--- src/rtl/axi_rd_arbiter.sv ---
// Read-port arbiter: icache, dcache and uncached loads share one AXI3 AR/R port.
// One transaction in flight; dcache > uncache > icache with an icache starvation guard.
module axi_rd_arbiter #(
    parameter int LINE_BEATS = 16,
    parameter int MAX_CONSEC = 4
) (
    input  logic        aclk,
    input  logic        aresetn,

    input  logic        ic_rd_req,
    input  logic [31:0] ic_rd_addr,
    output logic        ic_rd_rdy,
    output logic        ic_ret_valid,
    output logic        ic_ret_last,
    output logic [31:0] ic_ret_data,

    input  logic        dc_rd_req,
    input  logic [31:0] dc_rd_addr,
    output logic        dc_rd_rdy,
    output logic        dc_ret_valid,
    output logic        dc_ret_last,
    output logic [31:0] dc_ret_data,

    input  logic        uc_rd_req,
    input  logic [31:0] uc_rd_addr,
    input  logic [2:0]  uc_rd_size,
    output logic        uc_rd_rdy,
    output logic        uc_ret_valid,
    output logic [31:0] uc_ret_data,

    output logic [3:0]  arid,
    output logic [31:0] araddr,
    output logic [3:0]  arlen,
    output logic [2:0]  arsize,
    output logic [1:0]  arburst,
    output logic        arvalid,
    input  logic        arready,

    input  logic [3:0]  rid,
    input  logic [31:0] rdata,
    input  logic [1:0]  rresp,
    input  logic        rlast,
    input  logic        rvalid,
    output logic        rready,

    output logic        rd_err
);

    localparam int CW = $clog2(MAX_CONSEC + 1);
    localparam logic [CW-1:0] SAT = CW'(MAX_CONSEC);
    localparam logic [3:0] LINE_LEN = 4'(LINE_BEATS - 1);
    localparam logic [1:0] ID_IC = 2'd0;
    localparam logic [1:0] ID_DC = 2'd1;
    localparam logic [1:0] ID_UC = 2'd2;

    typedef enum logic [1:0] {
        IDLE,
        ADDR,
        DATA
    } state_t;

    state_t        state_q;
    logic [1:0]    gnt_q;
    logic [1:0]    gnt_d;
    logic [CW-1:0] starve_q;
    logic [CW-1:0] starve_d;
    logic [3:0]    beat_q;
    logic [3:0]    arid_q;
    logic [31:0]   araddr_q;
    logic [3:0]    arlen_q;
    logic [2:0]    arsize_q;
    logic [1:0]    arburst_q;
    logic          arvalid_q;
    logic          rready_q;
    logic          err_q;

    logic any_req;
    logic ic_force;
    logic beat;
    logic id_ok;
    logic fwd;
    logic ar_hs;

    assign any_req  = ic_rd_req | dc_rd_req | uc_rd_req;
    assign ic_force = ic_rd_req && (starve_q == SAT);

    always_comb begin
        gnt_d = ID_IC;
        if (ic_force) begin
            gnt_d = ID_IC;
        end else if (dc_rd_req) begin
            gnt_d = ID_DC;
        end else if (uc_rd_req) begin
            gnt_d = ID_UC;
        end
    end

    // Count only dc/uc wins that happen while icache is left waiting.
    always_comb begin
        starve_d = starve_q;
        if ((gnt_d == ID_IC) || !ic_rd_req) begin
            starve_d = '0;
        end else if (starve_q != SAT) begin
            starve_d = starve_q + CW'(1);
        end
    end

    assign ar_hs = arvalid_q & arready;
    assign beat  = rvalid & rready_q;
    assign id_ok = (rid == {2'b00, gnt_q});
    assign fwd   = beat & id_ok;

    always_ff @(posedge aclk) begin
        if (!aresetn) begin
            state_q   <= IDLE;
            gnt_q     <= '0;
            starve_q  <= '0;
            beat_q    <= '0;
            arid_q    <= '0;
            araddr_q  <= '0;
            arlen_q   <= '0;
            arsize_q  <= '0;
            arburst_q <= '0;
            arvalid_q <= 1'b0;
            rready_q  <= 1'b0;
            err_q     <= 1'b0;
        end else begin
            unique case (state_q)
                IDLE: begin
                    if (any_req) begin
                        state_q   <= ADDR;
                        gnt_q     <= gnt_d;
                        starve_q  <= starve_d;
                        arid_q    <= {2'b00, gnt_d};
                        arburst_q <= 2'b01;
                        arvalid_q <= 1'b1;
                        if (gnt_d == ID_UC) begin
                            araddr_q <= uc_rd_addr;
                            arlen_q  <= 4'd0;
                            arsize_q <= uc_rd_size;
                        end else begin
                            araddr_q <= (gnt_d == ID_DC) ? dc_rd_addr
                                                         : ic_rd_addr;
                            arlen_q  <= LINE_LEN;
                            arsize_q <= 3'd2;
                        end
                    end
                end
                ADDR: begin
                    if (arready) begin
                        state_q   <= DATA;
                        arvalid_q <= 1'b0;
                        rready_q  <= 1'b1;
                        beat_q    <= '0;
                    end
                end
                DATA: begin
                    if (beat) begin
                        if (!id_ok) begin
                            err_q <= 1'b1;
                        end else begin
                            beat_q <= beat_q + 4'd1;
                            if (rresp != 2'b00) begin
                                err_q <= 1'b1;
                            end
                            if (rlast) begin
                                state_q  <= IDLE;
                                rready_q <= 1'b0;
                                if (beat_q != arlen_q) begin
                                    err_q <= 1'b1;
                                end
                            end else if (beat_q == arlen_q) begin
                                err_q <= 1'b1;
                            end
                        end
                    end
                end
                default: begin
                    state_q   <= IDLE;
                    arvalid_q <= 1'b0;
                    rready_q  <= 1'b0;
                end
            endcase
        end
    end

    assign arid    = arid_q;
    assign araddr  = araddr_q;
    assign arlen   = arlen_q;
    assign arsize  = arsize_q;
    assign arburst = arburst_q;
    assign arvalid = arvalid_q;
    assign rready  = rready_q;
    assign rd_err  = err_q;

    assign ic_rd_rdy = ar_hs & (gnt_q == ID_IC);
    assign dc_rd_rdy = ar_hs & (gnt_q == ID_DC);
    assign uc_rd_rdy = ar_hs & (gnt_q == ID_UC);

    assign ic_ret_valid = fwd & (gnt_q == ID_IC);
    assign dc_ret_valid = fwd & (gnt_q == ID_DC);
    assign uc_ret_valid = fwd & (gnt_q == ID_UC);

    assign ic_ret_last = ic_ret_valid & rlast;
    assign dc_ret_last = dc_ret_valid & rlast;

    assign ic_ret_data = ic_ret_valid ? rdata : '0;
    assign dc_ret_data = dc_ret_valid ? rdata : '0;
    assign uc_ret_data = uc_ret_valid ? rdata : '0;

endmodule

--- config.mk ---
export PLATFORM = asap7
export DESIGN_NAME = axi_rd_arbiter
export DESIGN_NICKNAME = d
export VERILOG_FILES = /design/src/rtl/axi_rd_arbiter.sv
export SDC_FILE = /design/constraint.sdc
export NUM_CORES = 1
export LEC_CHECK = 0
export CAP_MARGIN = 20
export CORE_AREA = 1 1 11.5 11.7
export CORNER = BC
export CTS_BUF_LIST = BUFx2_ASAP7_75t_R
export DETAILED_ROUTE_END_ITERATION = 7
export DIE_AREA = 0 0 12.5 12.7
export DONT_BUFFER_PORTS = 1
export HOLD_SLACK_MARGIN = 10.0
export PLACE_DENSITY = 0.69
export SLEW_MARGIN = 0
export SYNTH_ARGS = -nofsm -noshare
export SYNTH_HDL_FRONTEND = slang
export SYNTH_SLANG_ARGS = --single-unit
--- constraint.sdc ---
# times in ps, capacitances in fF
create_clock -name aclk -period 410 [get_ports aclk]
set_input_delay 41 -clock aclk [delete_from_list [all_inputs] [get_ports aclk]]
set_output_delay 41 -clock aclk [all_outputs]
set_load 2 [all_outputs]
### Word-level counts from Yosys, hierarchy flattened

Index checks and enable logic that the tools add are counted.

* register bits after elaboration: 54
* input bits: 145

* bitwise logic cells: 15
* reduce and logical (&&, ||, !) cells: 16
* muxes and demuxes: 35
* equality and inequality tests: 16
* add/subtract/negate cells: 2

Operators with widths (number)
* $mux W32: 5
* $mux W2: 8
* $mux W4: 4
* $and A1 B1 Y1: 11
* $mux W1: 11
* $ne A2 B2 Y1 const B: 5
* $reduce_and A5 Y1: 2
* $mux W3: 3
* $pmux W4 S2: 1
* $eq A2 B1 Y1 const B: 3
* $eq A2 B2 Y1 const B: 3
* $logic_not A2 Y1: 3
* $pmux W1 S3: 2
* $pmux W2 S3: 1
* $reduce_and A3 Y1: 2
* $reduce_bool A2 Y1: 3
* $add A4 B1 Y4 const B: 1
* $eq A4 B2 Y1: 1
* $eq A4 B4 Y1: 1
* $ne A4 B4 Y1: 1
* $reduce_and A2 Y1: 2
* $reduce_and A4 Y1: 1
* $add A3 B1 Y3 const B: 1
* $eq A3 B3 Y1 const B: 1
* other kinds (6): 8

### Longest topological paths before layout

Gate-level depths: netlist (run 1).

* depth in word-level cells: 7
* depth in mapped cells: 7
* gate-level depth less buffers: 5

### Least setup slack after synthesis (run 1)

Ideal clock, no wire load.

* path kind: register to output
* from: register arid[1] (netlist name)
* to: output uc_ret_data[22]
* cell stages (with the launch flop): 6
* data required time: 369.0 ps
* arrival time: 184.9 ps
* slack: 184.1 ps
* path through: DFFHQNx1 -> XOR2x2 -> AND5x1 -> AND3x2 -> BUFx3 -> AND2x2

RTL lines
* to (decl): line 29 `output logic [31:0] uc_ret_data,`

==> impl_metrics.yaml, run 1 <==
place:
  placed_area_sq_um: 53.0
  pre_cts_slack_ps: 139
  gp_congestion: 0.556
  dp_hpwl_um: 1120
  io_buffers: 0
timing:
  hold_viol: 0
  clock.fmax_mhz: 3080
  setup_slack_ps: 85.0
  hold_slack_ps: 13.2
  fin_crit_sh_pct: 79.3
  setup_viol: 0
  slew_violations: 0
  fin_crit_ps: 325
  tns_ps: 0
  worst_pin_slew_ps: 162
  timing.slew.headroom_pct: 49.4
  rsz0062_at_grt: "no"
  finClkSkew_ps: 4.62
clock_network:
  cts.htree.levels: 2
  ctsRootBufferMaster: "BUFx2"
  clock_sinks: 51
  clk_path_buf_depth: 2
  cts_inserted_buffers: 5
  clk_pin_slew_ps: 35
  clock_latency_ps: 44
  cts_tree: "built"
  postCtsSetupRepairBufs: 0
floorplan:
  coreArea_sq_um: 110
  start_util_pct: 48.9
  ios: 297
  std_cell_rows: 39
  die_w_um: 12.5
  die_y_um: 12.7
  dieArea_sq_um: 159
hold_path:
  hp-class: "in2reg"
  holdCritStartpoint: "rvalid"
  whs_path_depth: 2
worst_setup_path:
  path_max_fanout: 34
  reg2regPathDepth: 4
  crit_chain: "XOR2x2 > AND3x1 > AND4x1 > AND2x2"
  critPathMaxStageDelay_ps: 85
  worstPathRequired_ps: 369
  arrival_ps: 284
  path_buf_inv: 0
  crit_cells: 4
  cpLargestDelayFamily: "simple AND/OR/NAND/NOR gates"
  critPathKind: "reg2out"
  cp_slowest_cell: "AND4x1"
  worstSetupEndpointType: "output pin"
  start_kind: "flop"
  cp-startpoint: "arid[1]$_SDFFE_PN0P_"
  r2r_start: "starve_q[0]$_SDFFE_PN0P_"
global_route:
  grt_pass1_wl_um: 2010
  grtUsageTotal_pct: 9.71
  grt-ovfl-total: 0
  grt_pass1_vias: 4137
  grt_max_degree: 36
logic_synthesis:
  ys_seq_area_share_pct: 27.7
  synth_flop_cell: "DFFHQNx1"
  synth-async-reset-ratio_pct: 0
  synthesis.area_sq_um: 53.7
  syn_area_per_cell_sq_um: 0.112
  ys_warn_count: 1
  ys_types: 30
  netlist_instances: 480
  ys_ff_latch: 51
route:
  ant_nets: 0
  route.layer.m2.wl_um: 448
  route.m4.wl_um: 239
  num_vias: 4296
  dr_wl_m3_um: 604
  drc: 0
  avgRoutedWirePerCell_um: 2.50
  top_layer: "M5"
  via_per_inst: 7.70
  first_iter_violations: 115
  first_pass_iters: 3
  wirelength_um: 1400
finish:
  area_delta_synth_final_pct: 4.18
  layout_common_cells: "AND2x2 (142), INVx1 (53), DFFHQNx1 (51), BUFx2 (34), AO21x1 (28)"
  fin_util_pct: 51.0
  diodes: 0
  layout_commonest_cell: "AND2x2"
  drive_gt1_share_pct: 52.5
  nNetsFinal: 624
  post-route-cell-area_sq_um: 56.0
power:
  leakage_uw: 0.0363
  p_per_area_nw_per_um2: 7830
  ir_drop_uv: 3200
flow_run:
  cap_violations: 0
run_status:
  run_status: "completed"
==> area by class of cell <==
cell class                      instances  area (sq um)
Sequential cell                        51          14.9
Clock inverter                          3         0.437
Inverter                               55          2.43
Tap cell                               78          2.27
Clock buffer                            5         0.365
Tie cell                                3         0.131
Timing Repair Buffer                   30          2.20
Fill cell                             543          53.8
Multi-Input combinational cell        333          33.2
==> worst register-to-register path: cells and delay by family, from the launching register on <==
family / cells / stage delay, ps
compound gates: 2 / 86
simple gates: 2 / 75
flops: 1 / 56
==> path summary, 6_finish.rpt <==
check                             to  slack, ps
max                  ic_ret_data[24]         85
min              rd_err$_SDFFE_PN0P_         13
max reg2reg  araddr[22]$_SDFFE_PN0P_        184
min reg2reg   beat_q[3]$_SDFFE_PN0P_         52
==> power breakdown <==
| group | total [uW] | internal (uW) | leakage (uW) | switching, uW |
|---|---|---|---|---|
| Combinational | 129 | 64.8 | 0.0276 | 63.9 |
| Clock | 85.3 | 21.2 | 0.000377 | 64.1 |
| Sequential | 224 | 214 | 0.00826 | 9.67 |
| Total | 438 | 300 | 0.0363 | 138 |
==> kinds of logic after synthesis <==
family | share of synthesized area, %
AOI/OAI and AO/OA | 24.9
xor gates and xnor gates | 1.19
buffers and inverters | 10.3
DFF | 27.7
other | 0.0814
and+or+nand+nor | 35.8
==> synth_stat cells, types with 2 or more instances <==
cell type	count	area share, %
XNOR2x2	2	0.60
INVx1	53	4.3
BUFx2	34	4.6
AND3x1	23	3.7
AND3x2	2	0.38
AO32x1	4	0.87
BUFx3	4	0.65
AO222x2	15	4.9
XOR2x2	2	0.60
NAND2x1	6	0.98
AO22x1	16	3.9
AO21x1	28	4.6
OA211x2	20	4.3
OA21x2	26	4.9
DFFHQNx1	51	28
INVx2	2	0.22
OR3x1	21	3.4
AND2x2	142	23
NOR2x1	5	0.81
AND5x1	4	0.87
AND4x1	9	1.7
OAI21x1	2	0.43
BUFx6f	2	0.54
==> registers in the layout, indices dropped and copies added (netlist names) <==
name,flops
araddr,32
arburst,1
arid,2
arlen,1
arsize,3
arvalid,1
beat_q,4
rd_err,1
rready,1
starve_q,3
state_q,2
==> repair_timing <==
item | CTS | global route
endpoints found under the hold margin | 44 | 6
hold buffers | 23 | 6
resized for setup | 0 | 0
==> metrics by stage <==
stage / power (uW) / instances
3_3_place_gp: 351 / 521
4_1_cts: 439 / 552
2_1_floorplan: 351 / 482
3_5_place_dp: 351 / 521
5_1_grt: 451 / 558
6_report: 438 / 558
==> per-layer routing <==
layer	vias up	track usage, %
M1	1620	-
M2	2088	18.2
M3	446	18.9
M4	142	6.49
M5	0	4.25
M6	0	0
M7	-	0
Note: power is estimated with default switching activity, not from simulation.
==> inputs of run 2 (changes only) <==
PLACE_DENSITY = 0.71   (was 0.69)
clock period = 288 ps   (was 410 ps; I/O delays follow)
==> run 2 against run 1 <==
  * Register-to-register slack got worse by 150 ps
  * Non-clock buffer count rose by 21
  * Via count rose by 3.7%
  * Design area rose by 2.5%
  * Final cell count rose by 3.6%
  * Total power rose by 44%
  * First-iteration DRC count fell by 9.6%
  * Worst hold slack barely moved
  * Setup slack got worse by 76 ps
  * Sequential share of layout area fell by 0.66 points
  * Die area did not move
  * Flip-flop and latch count did not move
==> impl_metrics.yaml, run 2 (synthesis gave the netlist of run 1 again) <==
run_status:
  run_status: "completed"
worst_setup_path:
  start_kind: "flop"
  worstSetupEndpointType: "output pin"
  worstPathRequired_ps: 259
  path_buf_inv: 0
  r2r_start: "starve_q[0]$_SDFFE_PN0P_"
  cpLargestDelayFamily: "simple AND/OR/NAND/NOR gates"
  critPathMaxStageDelay_ps: 58
  critPathKind: "reg2out"
  cp-startpoint: "arid[1]$_SDFFE_PN0P_"
  path_max_fanout: 33
  cp_slowest_cell: "DFFHQNx1"
  arrival_ps: 250
  crit_chain: "XOR2x2 > AND5x1 > AND3x4 > AND2x2"
global_route:
  grt_pass1_wl_um: 2110
  grtUsageTotal_pct: 10.1
  busiest_layer: "M2"
  grtUsagem4_pct: 6.59
  grt_max_degree: 36
  grt_use_m3_pct: 19.2
  grt-ovfl-total: 0
  grtUsagem2_pct: 19.6
  grt_pass1_vias: 4209
finish:
  layout_commonest_cell: "AND2x2"
  largest_register_ffs: 32
  layout.cells.non_filler: 578
  area_delta_synth_final_pct: 6.81
  nNetsFinal: 645
  layout_common_cells: "AND2x2 (142), INVx1 (53), DFFHQNx1 (51), BUFx2 (51), AO21x1 (28)"
  diodes: 0
  drive_gt1_share_pct: 54.4
  regArea_sq_um: 14.9
  multi_input_area_sq_um: 33.3
  fill_cells: 553
clock_network:
  clk_path_buf_depth: 2
  cts_tree: "built"
  postCtsSetupRepairBufs: 0
  clock_sinks: 51
  clk_pin_slew_ps: 35
  ctsRootBufferMaster: "BUFx2"
  cts_inserted_buffers: 5
  clock_latency_ps: 43
  cts.htree.levels: 2
power:
  ir_drop_uv: 4570
  p_per_area_nw_per_um2: 11000
  leakage_uw: 0.0376
timing:
  tns_ps: 0
  setup_viol: 0
  fin_crit_ps: 279
  clock.fmax_mhz: 3590
  hold_viol: 0
  rsz0062_at_grt: "no"
  slew_violations: 0
  timing.slew.headroom_pct: 69.2
  finClkSkew_ps: 4.86
  fin_crit_sh_pct: 96.8
  worst_pin_slew_ps: 98.7
floorplan:
  std_cell_rows: 39
  die_w_um: 12.5
  ios: 297
  die_y_um: 12.7
  start_util_pct: 48.9
  dieArea_sq_um: 159
  coreArea_sq_um: 110
route:
  first_iter_violations: 104
  first_pass_iters: 4
  route.layer.m2.wl_um: 445
  wirelength_um: 1430
  dr_wl_m3_um: 609
  drc: 0
  route.m4.wl_um: 253
  via_per_inst: 7.71
  num_vias: 4457
  avgRoutedWirePerCell_um: 2.47
  ant_nets: 0
place:
  gp_congestion: 0.556
  placedCellCount: 525
  io_buffers: 0
  dp_hpwl_um: 1130
hold_path:
  holdCritStartpoint: "rvalid"
  hp-class: "in2reg"
flow_run:
  cap_violations: 0
==> run 2: cell count changes in the layout (fill, tap and decap cells not counted), sizes merged <==
cell,before,now
BUF,35,56
CKINVDC,1,0
==> run 2: what timing repair did <==
item	4_1_cts	5_1_grt
setup endpoints to repair	26	0
endpoints found under the hold margin	48	0
gates resized for setup	1	0
hold buffers	46	0
==> run 2: final timing paths <==
path,depth (start not counted),slack [ps],to
max,4,9,uc_ret_data[29]
min,3,13,rd_err$_SDFFE_PN0P_
max reg2reg,7,38,araddr[4]$_SDFFE_PN0P_
min reg2reg,2,53,starve_q[1]$_SDFFE_PN0P_
==> run 2: through the flow <==
step           cell area (sq um)  setup slack (ps)  power, uW  hold slack (ps)  utilization, %
2_1_floorplan               53.8              74.3        499             33.2               -
3_3_place_gp                53.4              53.1        499             34.3            48.7
3_5_place_dp                53.4              48.3        501             33.9            48.7
4_1_cts                     57.4              14.1        632             12.3            52.3
5_1_grt                     57.4              5.56        649             10.1            52.3
6_report                    57.4              9.35        630             13.2            52.3
==> run 2: layout make-up <==
type / count / area share (%)
clock buffers: 5 / 0.635
clock inverters: 2 / 0.280
inverters: 55 / 4.24
multi-input cells: 333 / 58.1
flip-flops and latches: 51 / 25.9
well taps: 78 / 3.96
tie cells: 3 / 0.229
repair buffers: 51 / 6.61
==> run 2: report_power, final <==
part / internal (uW) / total [uW] / switching, uW
logic: 101 / 196 / 94.7
registers: 305 / 319 / 13.6
clock network: 28.4 / 115 / 86.7
==> run 2: per-layer routing <==
layer | part of all wire [%] | vias to the layer above
M4 | 18 | 150
M1 | - | 1661
M7 | 0 | -
M5 | 8.3 | 0
M6 | 0 | 0
M2 | 31 | 2174
M3 | 43 | 472
==> run 2: tightest hold or removal path: cells and delay by family <==
family          cells  cell delay (ps)
compound gates      1               16
simple gates        1               15
buf+inv             1               11
==> inputs of run 3 (changes only) <==
CELL_PAD_IN_SITES_DETAIL_PLACEMENT = 0   (was unset)
CELL_PAD_IN_SITES_GLOBAL_PLACEMENT = 1   (was unset)
CORE_AREA = 1 1 12.6 12.8   (was 1 1 11.5 11.7)
DIE_AREA = 0 0 13.6 13.8   (was 0 0 12.5 12.7)
PLACE_DENSITY = 0.81   (was 0.71)
==> run 3 against run 2 <==
  * Maximum frequency fell by 0.17%
  * Critical endpoint is now uc_ret_data[28]
  * Non-clock buffer count rose by 11
  * First-iteration DRC count rose by 51%
  * Via count up 3.3%
  * Clock skew is 0.30 ps higher
  * Combinational power rose by 2%
  * Largest power group unchanged
  * Critical path type unchanged
  * Worst hold slack worse by 0.61 ps
  * Utilization fell by 8.7 points
  * Sequential share of layout area down 0.47 points
  * Flip-flop and latch count did not move
  * Setup slack got worse by 0.48 ps
==> impl_metrics.yaml, run 3 (synthesis gave the netlist of run 1 again) <==
timing:
  fin_crit_ps: 279
  clock.fmax_mhz: 3580
  hold_slack_ps: 12.6
  timing.slew.headroom_pct: 68.1
  tns_ps: 0
  hold_viol: 0
  finClkSkew_ps: 5.15
  slew_violations: 0
  setup_slack_ps: 8.87
  setup_viol: 0
  worst_pin_slew_ps: 102
  fin_crit_sh_pct: 96.9
  rsz0062_at_grt: "no"
floorplan:
  die_y_um: 13.8
  coreArea_sq_um: 134
  dieArea_sq_um: 188
  start_util_pct: 40.0
  std_cell_rows: 43
  ios: 297
  die_w_um: 13.6
clock_network:
  clk_path_buf_depth: 2
  cts.htree.levels: 2
  clock_latency_ps: 44
  cts_inserted_buffers: 5
  ctsRootBufferMaster: "BUFx2"
  cts_tree: "built"
  clock_sinks: 51
  clk_pin_slew_ps: 38
worst_setup_path:
  cp_slowest_cell: "DFFHQNx2"
  start_kind: "flop"
  crit_chain: "XOR2x2 > AND5x1 > AND3x4 > AND2x2"
  r2r_slack_ps: 50
  cp-startpoint: "arid[1]$_SDFFE_PN0P_"
  critPathMaxStageDelay_ps: 58
  worstSetupEndpointType: "output pin"
  arrival_ps: 250
  path_max_fanout: 33
  r2r_start: "starve_q[0]$_SDFFE_PN0P_"
  worstPathRequired_ps: 259
  critPathKind: "reg2out"
route:
  first_pass_iters: 4
  avgRoutedWirePerCell_um: 2.54
  drc: 0
  wirelength_um: 1520
  num_vias: 4603
  ant_nets: 0
  via_per_inst: 7.70
  first_iter_violations: 157
power:
  p_per_area_nw_per_um2: 11000
  ir_drop_uv: 3330
  leakage_uw: 0.0381
global_route:
  grt_pass1_vias: 4313
  grtUsageTotal_pct: 9.00
  grt-ovfl-total: 0
  grt_pass1_wl_um: 2180
  grt_max_degree: 36
hold_path:
  hp-class: "in2reg"
  holdCritStartpoint: "ic_rd_addr[21]"
finish:
  largest_register_ffs: 32
  drive_gt1_share_pct: 55.7
  area_delta_synth_final_pct: 8.90
  layout_common_cells: "AND2x2 (142), BUFx2 (63), INVx1 (53), DFFHQNx1 (50), AO21x1 (28)"
  regArea_sq_um: 14.9
  multi_input_area_sq_um: 33.3
  layout_commonest_cell: "AND2x2"
  nNetsFinal: 656
  fill_cells: 662
  diodes: 0
place:
  dp_hpwl_um: 1230
  pre_cts_slack_ps: 43.9
  io_buffers: 0
  gp_congestion: 0.620
flow_run:
  cap_violations: 0
run_status:
  run_status: "completed"
## run 3: cell types whose count changed in the layout (fill, tap and decap cells not counted)
cell      delta
BUFx3        -1
BUFx2       +12
INVx5        -1
DFFHQNx2     +1
DFFHQNx1     -1
INVx3        +1
INVx6        +1
## run 3: power by group
| part | internal [uW] | switching (uW) | total (uW) |
|---|---|---|---|
| Combinational | 104 | 95.8 | 200 |
| Clock | 30.9 | 93.1 | 124 |
| Sequential | 305 | 13.8 | 319 |
## run 3: worst max-delay path, delay by kind of cell, from the launching register on
kind	cells	cell delay, ps
flops	1	58
simple gates	3	104
xor+xnor	1	30
## run 3: path summary, 6_finish.rpt
| check | cells after the start | endpoint |
|---|---|---|
| worst min-delay path | 3 | araddr[21]$_SDFFE_PN0P_ |
| worst max register to register | 5 | araddr[12]$_SDFFE_PN0P_ |
| worst max-delay path | 4 | uc_ret_data[28] |
| worst min register to register | 2 | beat_q[3]$_SDFFE_PN0P_ |
## run 3: metal layers
metal / up-vias / track usage [%] / wire (um) / share of wire (%)
M1: 1684 / - / - / -
M2: 2275 / 16.6 / 461 / 30
M3: 522 / 17.2 / 641 / 42
M4: 122 / 7.29 / 321 / 21
M5: 0 / 3.42 / 97 / 6.4
M6: 0 / 0 / 0 / 0
M7: - / 0 / 0 / 0
## run 3: per-stage QoR
stage / instance area (sq um) / total power (uW) / utilization (%) / std cells
after global routing: 58.5 / 664 / 43.6 / 598
after CTS: 57.7 / 642 / 43.0 / 587
after floorplan: 53.8 / 499 / - / 482
after detailed placement: 53.5 / 502 / 39.9 / 532
after global placement: 53.5 / 501 / 39.9 / 532
final: 58.5 / 643 / 43.6 / 598
## run 3: final cells by class
type	instances	share of cell area [%]
Multi-Input combinational cell	333	57.0
Sequential cell	51	25.4
Timing Repair Buffer	62	7.83
Tap cell	86	4.29
Inverter	55	4.16
Clock buffer	5	0.623
Clock inverter	3	0.424
Tie cell	3	0.224
## run 3: timing repair
item	4_1_cts	5_1_grt
pin swaps	0	0
setup endpoints to repair	32	6
gates resized for setup	1	1
endpoints found under the hold margin	48	11
hold buffers	47	11
setup buffers	0	0
